[src/rtl/uart_reg_pkg.sv]
// ---------------------------------------------------------------------------
// uart_reg_pkg
// Shared constants for the UART register responder: FSM state encoding,
// command opcodes, reply codes and a saturating counter helper.
// No ports (package).
// ---------------------------------------------------------------------------
package uart_reg_pkg;

    // FSM state encoding
    localparam logic [2:0] S_IDLE   = 3'd0;
    localparam logic [2:0] S_ADDR   = 3'd1;
    localparam logic [2:0] S_DATA   = 3'd2;
    localparam logic [2:0] S_WR     = 3'd3;
    localparam logic [2:0] S_RD     = 3'd4;
    localparam logic [2:0] S_RDWAIT = 3'd5;
    localparam logic [2:0] S_SEND   = 3'd6;

    // Command opcodes
    localparam logic [7:0] OP_WRITE = 8'h57;  // 'W'
    localparam logic [7:0] OP_READ  = 8'h52;  // 'R'

    // Reply codes
    localparam logic [7:0] REPLY_ACK = 8'h06;
    localparam logic [7:0] REPLY_NAK = 8'h15;

    // Increment that sticks at all-ones instead of wrapping
    function automatic logic [7:0] satInc8(input logic [7:0] val);
        return (val == 8'hFF) ? 8'hFF : val + 8'd1;
    endfunction

endpackage

[src/rtl/uart_reg_responder_if.sv]
// ---------------------------------------------------------------------------
// uart_reg_responder_if
// Bundles the UART codec byte handshake and the local register bus seen by
// the responder.
//   Byte receive : ARecvData, ARecvAck           (codec -> responder)
//   Byte send    : ASendData, ASendReq, ASendRdy (responder <-> codec)
//   Register bus : AAddr, AWrData, AWrStrb, ARdStrb (responder -> regs)
//                  ARdData, ARdVld                  (regs -> responder)
// Modports: slave = responder side, master = codec/register side.
// ---------------------------------------------------------------------------
interface uart_reg_responder_if;

    logic [7:0] ARecvData;
    logic       ARecvAck;
    logic [7:0] ASendData;
    logic       ASendReq;
    logic       ASendRdy;
    logic [7:0] AAddr;
    logic [7:0] AWrData;
    logic       AWrStrb;
    logic       ARdStrb;
    logic [7:0] ARdData;
    logic       ARdVld;

    modport slave (
        input  ARecvData, ARecvAck, ASendRdy, ARdData, ARdVld,
        output ASendData, ASendReq, AAddr, AWrData, AWrStrb, ARdStrb
    );

    modport master (
        output ARecvData, ARecvAck, ASendRdy, ARdData, ARdVld,
        input  ASendData, ASendReq, AAddr, AWrData, AWrStrb, ARdStrb
    );

endinterface

[src/rtl/uart_reg_tmr.sv]
// ---------------------------------------------------------------------------
// uart_reg_tmr
// Enabled-cycle counter shared by the inter-byte timeout and the read-wait
// timeout of the responder.
//   AClkH, AResetN : clock, asynchronous active-low reset
//   AClkHEn        : clock enable; counter only moves when 1
//   ACntClr        : clear to zero (wins over increment)
//   ACntInc        : count one enabled cycle
//   ALimit         : number of counted cycles that constitutes expiry
//   AHit           : the cycle being counted now is the ALimit-th one
// ---------------------------------------------------------------------------
module uart_reg_tmr #(
    parameter int CWidth = 16
) (
    input  logic              AClkH,
    input  logic              AResetN,
    input  logic              AClkHEn,
    input  logic              ACntClr,
    input  logic              ACntInc,
    input  logic [CWidth-1:0] ALimit,
    output logic              AHit
);

    logic [CWidth-1:0] cnt;

    // Hit is flagged on the cycle that would make the count reach ALimit,
    // so expiry lands on exactly the ALimit-th counted cycle.
    assign AHit = (cnt == ALimit - CWidth'(1));

    always_ff @(posedge AClkH or negedge AResetN) begin
        if (!AResetN) begin
            cnt <= '0;
        end else if (AClkHEn) begin
            if (ACntClr) begin
                cnt <= '0;
            end else if (ACntInc) begin
                cnt <= cnt + CWidth'(1);
            end
        end
    end

endmodule

[src/rtl/uart_reg_responder.sv]
// ---------------------------------------------------------------------------
// uart_reg_responder
// Slave end of a host-driven UART debug/config link. Decodes byte commands
//   'W' addr data -> register write, reply ACK
//   'R' addr      -> register read,  reply read data (NAK on read timeout)
//   other opcode  -> reply NAK, error pulse
// and returns exactly one reply byte per command.
//   AClkH, AResetN : clock, asynchronous active-low reset
//   AClkHEn        : clock enable for all state and input sampling
//   ABus           : byte handshake + register bus (slave modport)
//   AErr           : one-enabled-cycle error pulse
//   AErrCnt        : saturating count of error pulses
// ---------------------------------------------------------------------------
module uart_reg_responder
    import uart_reg_pkg::*;
#(
    parameter int                     CTimeoutLen = 16,
    parameter logic [CTimeoutLen-1:0] CTimeoutVal = 16'hFFFF,
    parameter logic [3:0]             CRdWait     = 4'hF
) (
    input  logic                  AClkH,
    input  logic                  AResetN,
    input  logic                  AClkHEn,
    uart_reg_responder_if.slave   ABus,
    output logic                  AErr,
    output logic [7:0]            AErrCnt
);

    logic [2:0] state;
    logic       isWrite;
    logic [7:0] addrReg;
    logic [7:0] wrDataReg;
    logic [7:0] replyReg;

    logic inCmd;       // collecting address/data bytes
    logic canAccept;   // a byte offered now will be taken
    logic overrun;
    logic badOp;
    logic cntInc;
    logic cntClr;
    logic cntHit;
    logic expire;
    logic errNow;
    logic [CTimeoutLen-1:0] cntLimit;

    assign inCmd     = (state == S_ADDR) || (state == S_DATA);
    assign canAccept = (state == S_IDLE) || inCmd;
    assign overrun   = ABus.ARecvAck && !canAccept;
    assign badOp     = (state == S_IDLE) && ABus.ARecvAck &&
                       (ABus.ARecvData != OP_WRITE) && (ABus.ARecvData != OP_READ);

    // One counter serves both timeouts; only one of them can be live.
    assign cntLimit = (state == S_RDWAIT) ? CTimeoutLen'(CRdWait) : CTimeoutVal;
    assign cntInc   = (inCmd && !ABus.ARecvAck) || ((state == S_RDWAIT) && !ABus.ARdVld);
    assign expire   = cntInc && cntHit;
    assign cntClr   = (state == S_IDLE) || (state == S_RD) ||
                      (inCmd && ABus.ARecvAck) || expire;

    // Coincident sources merge into a single pulse and a single increment.
    assign errNow = overrun || badOp || expire;

    uart_reg_tmr #(
        .CWidth (CTimeoutLen)
    ) uTmr (
        .AClkH   (AClkH),
        .AResetN (AResetN),
        .AClkHEn (AClkHEn),
        .ACntClr (cntClr),
        .ACntInc (cntInc),
        .ALimit  (cntLimit),
        .AHit    (cntHit)
    );

    always_ff @(posedge AClkH or negedge AResetN) begin
        if (!AResetN) begin
            state     <= S_IDLE;
            isWrite   <= 1'b0;
            addrReg   <= '0;
            wrDataReg <= '0;
            replyReg  <= '0;
            AErr      <= 1'b0;
            AErrCnt   <= '0;
        end else if (AClkHEn) begin
            AErr <= errNow;
            if (errNow) begin
                AErrCnt <= satInc8(AErrCnt);
            end

            case (state)
                S_IDLE: begin
                    if (ABus.ARecvAck) begin
                        if (badOp) begin
                            replyReg <= REPLY_NAK;
                            state    <= S_SEND;
                        end else begin
                            isWrite <= (ABus.ARecvData == OP_WRITE);
                            state   <= S_ADDR;
                        end
                    end
                end
                S_ADDR: begin
                    // An arriving byte beats a coincident timeout.
                    if (ABus.ARecvAck) begin
                        addrReg <= ABus.ARecvData;
                        state   <= isWrite ? S_DATA : S_RD;
                    end else if (expire) begin
                        state <= S_IDLE;
                    end
                end
                S_DATA: begin
                    if (ABus.ARecvAck) begin
                        wrDataReg <= ABus.ARecvData;
                        state     <= S_WR;
                    end else if (expire) begin
                        state <= S_IDLE;
                    end
                end
                S_WR: begin
                    replyReg <= REPLY_ACK;
                    state    <= S_SEND;
                end
                S_RD: begin
                    state <= S_RDWAIT;
                end
                S_RDWAIT: begin
                    if (ABus.ARdVld) begin
                        replyReg <= ABus.ARdData;
                        state    <= S_SEND;
                    end else if (expire) begin
                        replyReg <= REPLY_NAK;
                        state    <= S_SEND;
                    end
                end
                S_SEND: begin
                    if (ABus.ASendRdy) begin
                        state <= S_IDLE;
                    end
                end
                default: begin
                    state <= S_IDLE;
                end
            endcase
        end
    end

    // Strobes and request are decoded from state so each lasts exactly one
    // enabled cycle (or the whole SEND residency for the request).
    assign ABus.AWrStrb   = (state == S_WR);
    assign ABus.ARdStrb   = (state == S_RD);
    assign ABus.ASendReq  = (state == S_SEND);
    assign ABus.ASendData = replyReg;
    assign ABus.AAddr     = addrReg;
    assign ABus.AWrData   = wrDataReg;

endmodule

[src/flat_wrapper.sv]
// flat-port wrapper written by rule: the top's interface ports become plain ports
module uart_reg_responder_flat import uart_reg_pkg::*;
#(
    parameter int                     CTimeoutLen = 16,
    parameter logic [CTimeoutLen-1:0] CTimeoutVal = 16'hFFFF,
    parameter logic [3:0]             CRdWait     = 4'hF
)
  (AClkH, AResetN, AClkHEn, AErr, AErrCnt, ABus_ARecvData, ABus_ARecvAck, ABus_ASendRdy, ABus_ARdData, ABus_ARdVld, ABus_ASendData, ABus_ASendReq, ABus_AAddr, ABus_AWrData, ABus_AWrStrb, ABus_ARdStrb);
  uart_reg_responder_if ABus_i ();
  input  logic AClkH;
  input  logic AResetN;
  input  logic AClkHEn;
  output logic AErr;
  output logic [7:0] AErrCnt;
  input wire logic [$bits(ABus_i.ARecvData)-1:0] ABus_ARecvData;
  input wire logic [$bits(ABus_i.ARecvAck)-1:0] ABus_ARecvAck;
  input wire logic [$bits(ABus_i.ASendRdy)-1:0] ABus_ASendRdy;
  input wire logic [$bits(ABus_i.ARdData)-1:0] ABus_ARdData;
  input wire logic [$bits(ABus_i.ARdVld)-1:0] ABus_ARdVld;
  output wire logic [$bits(ABus_i.ASendData)-1:0] ABus_ASendData;
  output wire logic [$bits(ABus_i.ASendReq)-1:0] ABus_ASendReq;
  output wire logic [$bits(ABus_i.AAddr)-1:0] ABus_AAddr;
  output wire logic [$bits(ABus_i.AWrData)-1:0] ABus_AWrData;
  output wire logic [$bits(ABus_i.AWrStrb)-1:0] ABus_AWrStrb;
  output wire logic [$bits(ABus_i.ARdStrb)-1:0] ABus_ARdStrb;
  assign ABus_i.ARecvData = ABus_ARecvData;
  assign ABus_i.ARecvAck = ABus_ARecvAck;
  assign ABus_i.ASendRdy = ABus_ASendRdy;
  assign ABus_i.ARdData = ABus_ARdData;
  assign ABus_i.ARdVld = ABus_ARdVld;
  assign ABus_ASendData = ABus_i.ASendData;
  assign ABus_ASendReq = ABus_i.ASendReq;
  assign ABus_AAddr = ABus_i.AAddr;
  assign ABus_AWrData = ABus_i.AWrData;
  assign ABus_AWrStrb = ABus_i.AWrStrb;
  assign ABus_ARdStrb = ABus_i.ARdStrb;
  uart_reg_responder #(.CTimeoutLen(CTimeoutLen), .CTimeoutVal(CTimeoutVal), .CRdWait(CRdWait)) u_core (.AClkH(AClkH), .AResetN(AResetN), .AClkHEn(AClkHEn), .ABus(ABus_i), .AErr(AErr), .AErrCnt(AErrCnt));
endmodule
[config.mk]
export PLATFORM = asap7
export DESIGN_NAME = uart_reg_responder_flat
export DESIGN_NICKNAME = d
export VERILOG_FILES = /design/src/rtl/uart_reg_pkg.sv /design/src/rtl/uart_reg_responder_if.sv /design/src/rtl/uart_reg_tmr.sv /design/src/rtl/uart_reg_responder.sv /design/src/flat_wrapper.sv
export SDC_FILE = /design/constraint.sdc
export NUM_CORES = 1
export LEC_CHECK = 0
export BUFFER_PORTS_ARGS = -buffer_cell BUFx4_ASAP7_75t_R
export CELL_PAD_IN_SITES_DETAIL_PLACEMENT = 2
export CELL_PAD_IN_SITES_GLOBAL_PLACEMENT = 2
export CORE_UTILIZATION = 41
export CORNER = TC
export CTS_BUF_LIST = BUFx8_ASAP7_75t_R BUFx16f_ASAP7_75t_R
export DETAILED_ROUTE_END_ITERATION = 6
export GPL_TIMING_DRIVEN = 1
export PLACE_DENSITY_LB_ADDON = 0.08
export SLEW_MARGIN = 40
export SYNTH_ARGS = -nofsm -noshare
export SYNTH_HDL_FRONTEND = slang
export SYNTH_HIERARCHICAL = 1
export SYNTH_MINIMUM_KEEP_SIZE = 0
export SYNTH_SLANG_ARGS = --single-unit
[constraint.sdc]
# times in ps, capacitances in fF
create_clock -name AClkH -period 1300 [get_ports AClkH]
set_input_delay 260 -clock AClkH [delete_from_list [all_inputs] [get_ports AClkH]]
set_output_delay 260 -clock AClkH [all_outputs]
set_load 2 [all_outputs]
# Yosys cells after proc, flatten, opt, wreduce, memory -nomap -nowiden
# Cells that the tools add are included.
[classes]
add_sub_neg = 3
n_eq_ne = 15
n_mux = 19
n_bitwise = 1
reduce_logical = 29
[op_table]
columns = ["cell", "count"]
rows = [
  ["$mux 16", 3],
  ["$mux 8", 5],
  ["$mux 3", 9],
  ["$pmux 8 s3", 1],
  ["$pmux 3 s7", 1],
  ["$add 16x1->16 const B", 1],
  ["$eq 16x16->1", 1],
  ["$ne 8x7->1 const B", 2],
  ["$sub 16x1->16 const B", 1],
  ["$eq 3x3->1 const B", 3],
  ["$add 8x1->8 const B", 1],
  ["$eq 8x7->1 const B", 1],
  ["$eq 8x8->1 const B", 1],
  ["$logic_and 1x1->1", 8],
  ["$logic_or 1x1->1", 8],
  ["$reduce_and 4->1", 2],
  ["$eq 3x2->1 const B", 2],
  ["$reduce_and 3->1", 2],
  ["$reduce_and 5->1", 1],
  ["$ne 2x2->1 const B", 2],
  ["$reduce_and 2->1", 2],
  ["$eq 3x1->1 const B", 1],
  ["$logic_not 1->1", 3],
  ["$logic_not 3->1", 1],
  ["other kinds (5)", 5],
]
[totals]
ff_bits = 53
inputBits = 22
output_inout_bits = 36
elab_cells = 75

# Logic depth before layout (Yosys ltp)
# Gate-level depths: netlist of run 1.
[logic_depth]
depth_word = 8
mapped_depth = 17
ltp_nobuf = 15

# Hierarchy
# The synthesis of run 1 kept the hierarchy.
[modules_own_cells]
columns = ["module", "n_inst", "cells_each", "area_per_inst_um2", "seq_area_each_um2"]
rows = [
  ["uart_reg_responder", 1, 234, 31.362, 14.026],
  ["uart_reg_tmr", 1, 148, 19.931, 6.065],
]

# Worst setup path before layout of run 1
# Ideal clock, no wire load.
[synth_timing]
path_type = "input port to flip-flop"
start = "input port ABus_ARecvAck"
end = "register u_core.uTmr.cnt[12]"
setup_time_ps = 8.7
t_arrival_ps = 583.0
t_required_ps = 1291.3
path_slack_ps = 708.3
stages = 11
path_buffers = 3
cell_sequence = "BUFx3 -> INVx1 -> AO32x1 -> BUFx2 -> AO22x1 -> BUFx2 -> OAI21x1 -> OR4x1 -> OR2x2 -> OR3x1 -> AO32x1"
[synth_via]
elab_chain_len = 7
word_cells_on_any_way = 10
cone_classes = "mux (1); reduce/logical (9)"
[synth_lines]
columns = ["item", "line", "source"]
rows = [
  ["start: declaration", "flat_wrapper.sv:16", "input wire logic [$bits(ABus_i.ARecvAck)-1:0] ABus_ARecvAck;"],
  ["$logic_not 1->1 (*)", "uart_reg_responder.sv:54", "assign cntInc = (inCmd && !ABus.ARecvAck) || ((state == S_RDWAIT) && !ABus.ARdVld);"],
  ["$logic_and 1x1->1 (*)", "uart_reg_responder.sv:54", ""],
  ["$logic_or 1x1->1 (*)", "uart_reg_responder.sv:54", ""],
  ["via u_core.cntInc", "uart_reg_responder.sv:39", "logic cntInc;"],
  ["$logic_and 1x1->1 (*)", "uart_reg_responder.sv:55", "assign expire = cntInc && cntHit;"],
  ["$logic_or 1x1->1 (*)", "uart_reg_responder.sv:57", "(inCmd && ABus.ARecvAck) || expire;"],
  ["via u_core.cntClr", "uart_reg_responder.sv:40", "logic cntClr;"],
  ["$reduce_bool 2->1 (no source line)", "--", ""],
  ["$reduce_and 2->1 (no source line)", "--", ""],
  ["end signal: assignment", "uart_reg_tmr.sv:37", "cnt <= cnt + CWidth'(1);"],
  ["end: declaration", "uart_reg_tmr.sv:24", "logic [CWidth-1:0] cnt;"],
]
# The timed path passes the listed nets; every way through them passes the cells marked *.
# A chain may end at the register's enable or synchronous reset.

# Worst setup path in the final report of run 1
[layout_timing]
start = "register u_core.state[2]"
end = "register u_core.uTmr.cnt[12]"
[layout_via]
elab_chain_len = 8
word_cells_on_any_way = 20
cone_classes = "add/sub (1); eq/ne (5); mux (2); reduce/logical (12)"
[layout_lines]
columns = ["item", "line", "source"]
rows = [
  ["start: declaration", "uart_reg_responder.sv:29", "logic [2:0] state;"],
  ["start signal: assignment", "uart_reg_responder.sv:105", "state <= isWrite ? S_DATA : S_RD;"],
  ["$eq 3x3->1 (*)", "uart_reg_responder.sv:53", "assign cntLimit = (state == S_RDWAIT) ? CTimeoutLen'(CRdWait) : CTimeoutVal;"],
  ["$mux 16 (*)", "uart_reg_responder.sv:53", ""],
  ["via u_core.cntLimit[10]", "uart_reg_responder.sv:44", "logic [CTimeoutLen-1:0] cntLimit;"],
  ["$sub 16x1->16 (*)", "uart_reg_tmr.sv:28", "assign AHit = (cnt == ALimit - CWidth'(1));"],
  ["$eq 16x16->1 (*)", "uart_reg_tmr.sv:28", ""],
  ["via u_core.cntHit", "uart_reg_responder.sv:41", "logic cntHit;"],
  ["$logic_and 1x1->1 (*)", "uart_reg_responder.sv:55", ""],
  ["$logic_or 1x1->1 (*)", "uart_reg_responder.sv:57", ""],
  ["via u_core.cntClr", "uart_reg_responder.sv:40", ""],
  ["$reduce_bool 2->1 (no source line)", "--", ""],
  ["$reduce_and 2->1 (no source line)", "--", ""],
]
# Marks and branches as above.

==> results by group, run 1 <==
Die
  • Die Y: around 13 µm
  • Initial Utilization: 0.4165
  • Die width: roughly 13 µm
  • Std-Cell Rows: 41
  • CORE AREA: 123.1 µm²
  • Die ar.: 173.8 µm²
  • IO Pins: 58

Critical path
  • CP endpoint kind: register
  • Startpoint Class: register
  • CP required: 1345 ps
  • Arrival time worst endpoint: 721 ps
  • WS Path Type: register to register
  • Maximum fanout along the worst path: 43

Clock tree
  • H-tree levels: 2
  • CTS clock-pin slew for the worst setup and hold paths: 19 ps
  • Post-CTS sizing: 0
  • Post-CTS setup buffer count: 0
  • Clk buf depth: 2
  • Total CTS buffers: 5
  • Hold-fix buffers at CTS: 0
  • CTS tree: done
  • CTS root buf: BUFx8
  • Worst skew pair latency: 50 ps
  • Num Clock Sinks: 53

Yosys
  • Synth Warn #: 34
  • Ys async rst share: 1.000
  • Synth Flop Type: DFFASRHQNx1
  • Synth cell types: 37
  • Mapped Cells: approximately 380
  • Sequential element share of the synthesized area: 0.3917
  • Cell Area, Synth: 51.29 µm²
  • Cell taking the most area after synthesis: DFFASRHQNx1
  • Dominant cells by area after synthesis: DFFASRHQNx1 (39%), NAND2x1 (5.1%), INVx1 (4.9%), AO21x1 (4.6%), XNOR2x2 (4.1%)
  • Top-area cell type share of the netlist area: 0.3917
  • Yosys reg bits: 53
  • Avg Inst Size Synth: 0.1343 µm²

Pwr
  • PD cells: 4249 mW/mm²
  • Peak supply drop: approximately 1.6 mV
  • Tot Pwr: 0.2635 mW
  • Pleak: 44.13 nW

Timing
  • Sum Neg Setup Slack: 0 ps
  • Period utilisation layout: 0.5199
  • Post-layout min period: 675.9 ps
  • Final setup violation count: 0
  • Worst-Margin Slew: between 150 and 200 ps
  • Final hold viol count: 0
  • RSZ-0062 raised after global routing: no
  • Max frequency: 1.479 GHz
  • Slew Limit Fails: 0
  • Max-slew headroom: 0.4888
  • Worst Skew: 3.121 ps

Detailed routing
  • Wirelength, routed: 1058 µm
  • Drt wl/cell: 1.812 µm
  • Remaining antenna violation count: 0
  • M4 wire len: around 54 µm
  • Via count: 3,707
  • Drt first pass iters: 3
  • Avg Vias per Cell: 6.348
  • M3 wire len: between 500 and 600 µm
  • DR iter-0 viols: 45
  • Wl on M2: 431 µm
  • Residual DRC: 0

Global route
  • Overall Global Routing Usage: 0.07585
  • Global route overflow: 0
  • Largest net degree at the start of global routing: 54
  • First-pass GRT wire length: 1751 µm
  • Number of global-route vias before repair: 3,632

Run status
  • Status: finished clean

Cells and area
  • Area grow syn2layout: 20.89%
  • Most common cell after layout, fill and taps aside: TIEHIx1
  • Nets@finish: approximately 520
  • ANT cells: 0
  • Fraction of layout instances using a drive strength above 1: 0.2908
  • Most used cells in the layout excluding fill and tap cells: TIEHIx1 (75), INVx1 (58), BUFx4 (57), DFFASRHQNx1 (53), NAND2x1 (30)

Placed design
  • IO Port Bufs: 57
  • DP Wirelength: 806.1 µm
  • RePlAce Congestion: ~0.55

Flow run
  • Max cap viols: 0

Worst hold path
  • HP Class: register to register
area by class of cell:
class	count	area (µm²)
Timing Repair Buffer	57	5.817
Sequential cell	53	20.09
Inverter	59	2.610
Clock inverter	2	0.1895
Tap cell	82	2.391
Tie cell	75	3.281
Fill cell	868	61.13
Multi-Input combinational cell	251	26.75
Clock buffer	5	0.8748
report_power, final:
| group | total (mW) | internal (mW) | switching, mW | leakage [nW] |
|---|---|---|---|---|
| Sequential | 0.0913 | 0.0697 | 0.0215 | 9.17 |
| Combinational | 0.142 | 0.0747 | 0.0672 | 33.5 |
| Clock | 0.0303 | 0.0141 | 0.0163 | 1.42 |
| Total | 0.263 | 0.158 | 0.105 | 44.1 |
metrics by stage:
| stage | util | instances | hold WS [ps] | worst slack, ps | area [µm²] |
|---|---|---|---|---|---|
| 2_1_floorplan | - | 455 | 56.01 | 708.3 | 54.49 |
| 3_3_place_gp | 0.4949 | 577 | 57.38 | 652.2 | 60.94 |
| 3_5_place_dp | 0.4949 | 577 | 58.81 | 636.3 | 60.94 |
| 4_1_cts | 0.5036 | 584 | 58.36 | 633.8 | 62.01 |
| 5_1_grt | 0.5036 | 584 | 59.02 | 606.9 | 62.01 |
| 6_report | 0.5036 | 584 | 57.45 | 624.1 | 62.01 |
cells by family after synthesis:
logic type	count (synthesis)	share of synthesized area
AOI/OAI and AO/OA	83	0.1768
and+or+nand+nor	140	0.2567
buffers and inverters	76	0.08499
xor gates and xnor gates	28	0.08812
other	2	0.001706
DFF	53	0.3917
final timing paths:
| path | startpoint | to | slack (ps) | cells past startpoint |
|---|---|---|---|---|
| setup / recovery | u_core/state[2] | u_core/uTmr/cnt[12] | 624 | 14 |
| hold / removal | u_core/ABus.ASendData[3] | u_core/ABus.ASendData[3] | 57 | 1 |
| setup reg to reg | u_core/state[2] | u_core/uTmr/cnt[12] | 624 | 14 |
| hold reg to reg | u_core/ABus.ASendData[3] | u_core/ABus.ASendData[3] | 57 | 1 |
| max in group asynchronous | AResetN | u_core/ABus.ASendData[4] | 1032 | 1 |
| min in group asynchronous | AResetN | u_core/AErrCnt[2] | 233 | 1 |
Yosys cell counts, types with 12 or more instances:
| master | count |
|---|---|
| OA21x2 | 19 |
| XNOR2x2 | 13 |
| AND3x1 | 18 |
| NOR2x1 | 20 |
| XOR2x2 | 13 |
| OR3x1 | 18 |
| AO21x1 | 27 |
| AOI21x1 | 13 |
| INVx1 | 58 |
| NAND2x1 | 30 |
| AND2x2 | 12 |
| DFFASRHQNx1 | 53 |
critical path: stages, from the launching register on:
cell and delay (ps):
DFFASRHQNx1 103, INVx1 47, AND3x4 43, INVx3 49, XNOR2x2 49, XNOR2x2 28, OA211x2 26, AND5x1 38
OA211x2 34, AO22x1 49, OAI21x1 39, OR4x1 57, OR2x2 34, OR3x1 33, AO32x1 33
registers in the layout, summed over array words and instances, names as in the netlist:
signal and flops:
u_core/AErr 1, u_core/ABus.ASendData 8, u_core/AErrCnt 8, u_core/isWrite 1, u_core/ABus.AWrData 8, u_core/ABus.AAddr 8, u_core/state 3, u_core/uTmr/cnt 16
per-layer routing:
layer,vias up,GRT usage,share of wire
M1,1443,-,-
M2,2084,0.1742,0.41
M3,139,0.1549,0.50
M4,41,0.01582,0.051
M5,0,0.02577,0.037
M6,0,0,0
M7,-,0,0
Power figures use the tool's default switching activity.
==> run 2: changes to the inputs <==
Settings changed: CORE_UTILIZATION 41 to 38.
Clock period 1300 ps to 640 ps, I/O delays scaled along.
==> results by group, run 2 (synthesized netlist as in run 1, its figures left out) <==
Run status
  • Status: finished clean (unchanged)

Detailed routing
  • Avg Vias per Cell: 6.276 (was 6.348)
  • DR iter-0 viols: 108 (was 45)
  • Via count: 3,709 (was 3,707)
  • Drt first pass iters: 4 (was 3)
  • Remaining antenna violation count: 0 (unchanged)
  • Drt wl/cell: 1.860 µm (was 1.812 µm)
  • Residual DRC: 0 (unchanged)
  • Wirelength, routed: 1099 µm (was 1058 µm)

Timing
  • Slew Limit Fails: 0 (unchanged)
  • Max frequency: 1.660 GHz (was 1.479 GHz)
  • Worst Skew: 2.942 ps (was 3.121 ps)
  • Post-layout min period: 602.4 ps (was 675.9 ps)
  • Max-slew headroom: 0.5069 (was 0.4888)
  • Final setup violation count: 0 (unchanged)
  • Sum Neg Setup Slack: 0 ps (unchanged)
  • Final hold viol count: 0 (unchanged)
  • RSZ-0062 raised after global routing: no (unchanged)
  • Period utilisation layout: 0.9412 (was 0.5199)
  • Worst-Margin Slew: 157.8 ps (was 163.6 ps)

Pwr
  • Peak supply drop: 1.984 mV (was 1.641 mV)
  • PD cells: 8762 mW/mm² (was 4249 mW/mm²)
  • Tot Pwr: 0.5487 mW (was 0.2635 mW)
  • Pleak: 44.89 nW (was 44.13 nW)

Critical path
  • CP endpoint kind: register (unchanged)
  • Maximum fanout along the worst path: 28 (was 43)
  • Startpoint Class: register (unchanged)
  • Arrival time worst endpoint: 648 ps (was 721 ps)
  • WS Path Type: register to register (unchanged)
  • CP required: 686 ps (was 1345 ps)

Global route
  • Number of global-route vias before repair: 3,717 (was 3,632)
  • Largest net degree at the start of global routing: 54 (unchanged)
  • Overall Global Routing Usage: 0.07649 (was 0.07585)
  • Global route overflow: 0 (unchanged)
  • First-pass GRT wire length: 1793 µm (was 1751 µm)
  • M4 track demand over resource: 0.01640 (was 0.01582)
  • M2 Use GR: 0.1722 (was 0.1742)
  • M3 usage: 0.1535 (was 0.1549)
  • Grt peak-use layer: M2 (unchanged)

Clock tree
  • Post-CTS sizing: 0 (unchanged)
  • CTS root buf: BUFx8 (unchanged)
  • Worst skew pair latency: 51 ps (was 50 ps)
  • Post-CTS setup buffer count: 0 (unchanged)
  • CTS tree: done (unchanged)
  • Total CTS buffers: 5 (unchanged)
  • Num Clock Sinks: 53 (unchanged)
  • H-tree levels: 2 (unchanged)
  • Clk buf depth: 2 (unchanged)
  • CTS clock-pin slew for the worst setup and hold paths: 19 ps (about the same)
  • Hold-fix buffers at CTS: 0 (unchanged)

Cells and area
  • Area grow syn2layout: 22.09% (was 20.89%)
  • Most common cell after layout, fill and taps aside: TIEHIx1 (unchanged)
  • Most flop-heavy register: u_core/uTmr/cnt (unchanged)
  • ANT cells: 0 (unchanged)
  • Most used cells in the layout excluding fill and tap cells: TIEHIx1 (75), INVx1 (58), BUFx4 (57), DFFASRHQNx1 (53), NAND2x1 (30) (unchanged)
  • FILL cells: 908 (was 868)
  • Fraction of layout instances using a drive strength above 1: 0.2978 (was 0.2908)
  • Max reg flops: 16 (unchanged)
  • Nets@finish: 528 (was 524)

Flow run
  • Max cap viols: 0 (unchanged)

Die
  • Std-Cell Rows: 42 (was 41)
  • Die width: 13.62 µm (was 13.18 µm)
  • Die ar.: 185.5 µm² (was 173.8 µm²)
  • Initial Utilization: 0.3914 (was 0.4165)
  • Die Y: 13.62 µm (was 13.18 µm)
  • IO Pins: 58 (unchanged)
  • CORE AREA: 131.0 µm² (was 123.1 µm²)

Placed design
  • DP Wirelength: 844.4 µm (was 806.1 µm)
  • RePlAce Congestion: 0.5398 (was 0.5465)
  • IO Port Bufs: 57 (unchanged)

Worst hold path
  • HP Class: register to register (unchanged)
## run 2: changes by cell type in the layout (fill, tap and decap cells not counted), sizes merged
cell  before  now
BUF       62   67
## run 2: metal layers
metal  up-vias  share of wire  routed length, µm
M1        1452              -                  -
M5           0          0.044                 48
M4          44          0.045                 50
M2        2088           0.41                451
M7           -              0                  0
M3         125           0.50                548
M6           0              0                  0
## run 2: path summary, 6_finish.rpt
check | start | endpoint | slack (ps) | cells after the start
worst max-delay path | u_core/state[2] | u_core/uTmr/cnt[12] | 38 | 15
worst min-delay path | u_core/ABus.ASendData[6] | u_core/ABus.ASendData[6] | 57 | 1
worst max register to register | u_core/state[2] | u_core/uTmr/cnt[12] | 38 | 15
worst min register to register | u_core/ABus.ASendData[6] | u_core/ABus.ASendData[6] | 57 | 1
max in group asynchronous | AResetN | u_core/ABus.ASendData[1] | 507 | 1
min in group asynchronous | AResetN | u_core/AErrCnt[2] | 98 | 1
## run 2: per-stage QoR
stage	hold WS, ps	utilization	setup slack [ps]	cells	cell area, µm²
after floorplan	56.01	-	60.35	455	54.49
final	57.17	0.4779	37.61	591	62.62
after detailed placement	58.27	0.4682	42.95	583	61.35
after global placement	57.40	0.4682	57.81	583	61.35
after CTS	57.66	0.4779	38.11	591	62.62
after global routing	59.86	0.4779	13.90	591	62.62
## run 2: worst max-delay path: stages, from the launching register on
cell	delay (ps)
DFFASRHQNx1	62
INVx1	32
AND3x4	40
INVx3	29
BUFx3	44
XNOR2x2	33
AOI22x1	14
AO21x1	21
AND5x1	35
OA211x2	34
AO22x1	50
OAI21x1	39
OR4x1	57
OR2x2	34
OR3x1	34
AO32x1	33
## run 2: cell type report
class	count	area, µm²	area share
multi-input combinational	251	26.75	0.4272
sequential	53	20.09	0.3208
timing repair buffer	61	6.167	0.09849
tie	75	3.281	0.05239
inverter	59	2.610	0.04168
tap	84	2.449	0.03912
clock buffer	6	1.050	0.01676
clock inverter	2	0.2187	0.003492
## run 2: where the power goes
part	switching, mW	total, mW	internal [mW]
clock network	0.0361	0.0703	0.0342
registers	0.0326	0.174	0.142
logic	0.149	0.304	0.155
total	0.217	0.549	0.331
==> run 3: changes to the inputs <==
Settings changed: CORE_UTILIZATION 38 to 41.
Clock period 640 ps to 710 ps, I/O delays scaled along.
==> results by group, run 3 (synthesized netlist as in run 1, its figures left out) <==
Run status
  • Status: finished clean (unchanged)

Cells and area
  • Most flop-heavy register: u_core/uTmr/cnt (unchanged)
  • Nets@finish: 527 (was 528)
  • Area grow syn2layout: 21.80% (was 22.09%)
  • ANT cells: 0 (unchanged)
  • Most used cells in the layout excluding fill and tap cells: TIEHIx1 (75), INVx1 (58), BUFx4 (57), DFFASRHQNx1 (53), NAND2x1 (30) (unchanged)
  • Design Area, Final: 62.48 µm² (was 62.62 µm²)
  • Most common cell after layout, fill and taps aside: TIEHIx1 (unchanged)
  • Fraction of layout instances using a drive strength above 1: 0.2964 (was 0.2978)
  • Max reg flops: 16 (unchanged)
  • Fin cells: 588 (was 591)

Clock tree
  • CTS tree: done (unchanged)
  • Worst skew pair latency: 51 ps (about the same)
  • CTS clock-pin slew for the worst setup and hold paths: 21 ps (was 19 ps)
  • Total CTS buffers: 5 (unchanged)
  • CTS root buf: BUFx8 (unchanged)
  • Clk buf depth: 2 (unchanged)
  • Post-CTS sizing: 0 (unchanged)
  • H-tree levels: 2 (unchanged)
  • Hold-fix buffers at CTS: 0 (unchanged)
  • Post-CTS setup buffer count: 0 (unchanged)
  • Num Clock Sinks: 53 (unchanged)

Die
  • IO Pins: 58 (unchanged)
  • Die Y: 13.18 µm (was 13.62 µm)
  • Die ar.: 173.8 µm² (was 185.5 µm²)
  • Die width: 13.18 µm (was 13.62 µm)
  • Std-Cell Rows: 41 (was 42)
  • Initial Utilization: 0.4165 (was 0.3914)
  • CORE AREA: 123.1 µm² (was 131.0 µm²)

Timing
  • Final hold viol count: 0 (unchanged)
  • Final setup violation count: 0 (unchanged)
  • RSZ-0062 raised after global routing: no (unchanged)
  • Max frequency: 1.653 GHz (was 1.660 GHz)
  • Slew Limit Fails: 0 (unchanged)
  • Worst-Margin Slew: 160.7 ps (was 157.8 ps)
  • Sum Neg Setup Slack: 0 ps (unchanged)
  • Worst hold margin: 57.10 ps (was 57.17 ps)
  • Worst Skew: 3.884 ps (was 2.942 ps)
  • Period utilisation layout: 0.8521 (was 0.9412)
  • Post-layout min period: 605.0 ps (was 602.4 ps)
  • Max-slew headroom: 0.4978 (was 0.5069)

Global route
  • First-pass GRT wire length: 1749 µm (was 1793 µm)
  • Largest net degree at the start of global routing: 54 (unchanged)
  • Number of global-route vias before repair: 3,731 (was 3,717)
  • Global route overflow: 0 (unchanged)
  • Overall Global Routing Usage: 0.07606 (was 0.07649)

Detailed routing
  • Drt first pass iters: 3 (was 4)
  • Remaining antenna violation count: 0 (unchanged)
  • Residual DRC: 0 (unchanged)
  • DR iter-0 viols: 57 (was 108)
  • Wirelength, routed: 1066 µm (was 1099 µm)
  • Via count: 3,719 (was 3,709)
  • Drt wl/cell: 1.813 µm (was 1.860 µm)
  • Avg Vias per Cell: 6.325 (was 6.276)

Worst hold path
  • HP Class: register to register (unchanged)

Pwr
  • Tot Pwr: 0.4918 mW (was 0.5487 mW)
  • Peak supply drop: 3.138 mV (was 1.984 mV)
  • PD cells: 7872 mW/mm² (was 8762 mW/mm²)
  • Pleak: 44.73 nW (was 44.89 nW)

Placed design
  • RePlAce Congestion: 0.5322 (was 0.5398)
  • IO Port Bufs: 57 (unchanged)
  • Dpl cells: 580 (was 583)
  • Area post-placement: 61.21 µm² (was 61.35 µm²)
  • DP Wirelength: 824 µm (was 844.4 µm)

Critical path
  • Reg2reg setup slack: 105 ps (was 38 ps)
  • Maximum fanout along the worst path: 43 (was 28)
  • Arrival time worst endpoint: 651 ps (was 648 ps)
  • CP required: 756 ps (was 686 ps)
  • Startpoint Class: register (unchanged)
  • CP endpoint kind: register (unchanged)
  • WS Path Type: register to register (unchanged)

Flow run
  • Max cap viols: 0 (unchanged)
run 3: cell types whose count changed in the layout (fill, tap and decap cells not counted), sizes merged:
cell and delta:
BUF -1
run 3: critical path, stage by stage, from the launching register on:
cell and delay, ps:
DFFASRHQNx1 63, INVx1 28, AND3x4 39, INVx3 48
XNOR2x2 49, XNOR2x2 28, OA211x2 25, AND5x1 37
OA211x2 33, AO22x1 49, OAI21x1 38, OR4x1 57
OR2x2 33, OR3x1 33, AO32x1 32
run 3: per-layer routing:
layer,wire (µm),global-route usage,up-vias
M3,552,0.1642,135
M2,428,0.1664,2090
M5,38,0.02390,0
M1,-,-,1451
M6,0,0,0
M7,0,0,-
M4,47,0.01537,43
run 3: per-stage QoR:
step           worst slack, ps  utilization
6_report                 105.0       0.5073
5_1_grt                  86.70       0.5073
4_1_cts                  109.4       0.5073
3_5_place_dp             112.6       0.4970
3_3_place_gp             125.6       0.4970
2_1_floorplan            130.4            -
run 3: area by class of cell:
class | count | area, µm²
Fill cell | 863 | 60.67
Multi-Input combinational cell | 251 | 26.75
Sequential cell | 53 | 20.09
Timing Repair Buffer | 60 | 6.080
Tie cell | 75 | 3.281
Inverter | 59 | 2.610
Tap cell | 82 | 2.391
Clock buffer | 6 | 1.050
Clock inverter | 2 | 0.2187
run 3: worst paths after layout:
check | from | cells past startpoint | endpoint
worst min-delay path | u_core/ABus.ASendData[5] | 1 | u_core/ABus.ASendData[5]
worst max register to register | u_core/state[2] | 14 | u_core/uTmr/cnt[12]
min in group asynchronous | AResetN | 1 | u_core/AErrCnt[3]
max in group asynchronous | AResetN | 1 | u_core/ABus.ASendData[6]
worst min register to register | u_core/ABus.ASendData[5] | 1 | u_core/ABus.ASendData[5]
worst max-delay path | u_core/state[2] | 14 | u_core/uTmr/cnt[12]
run 3: where the power goes:
group	internal (mW)	leakage (nW)	switching [mW]	total, mW
sequential	0.127	9.17	0.0295	0.157
clock	0.0308	1.71	0.0314	0.0622
combinational	0.139	33.8	0.133	0.273
total	0.298	44.7	0.194	0.492
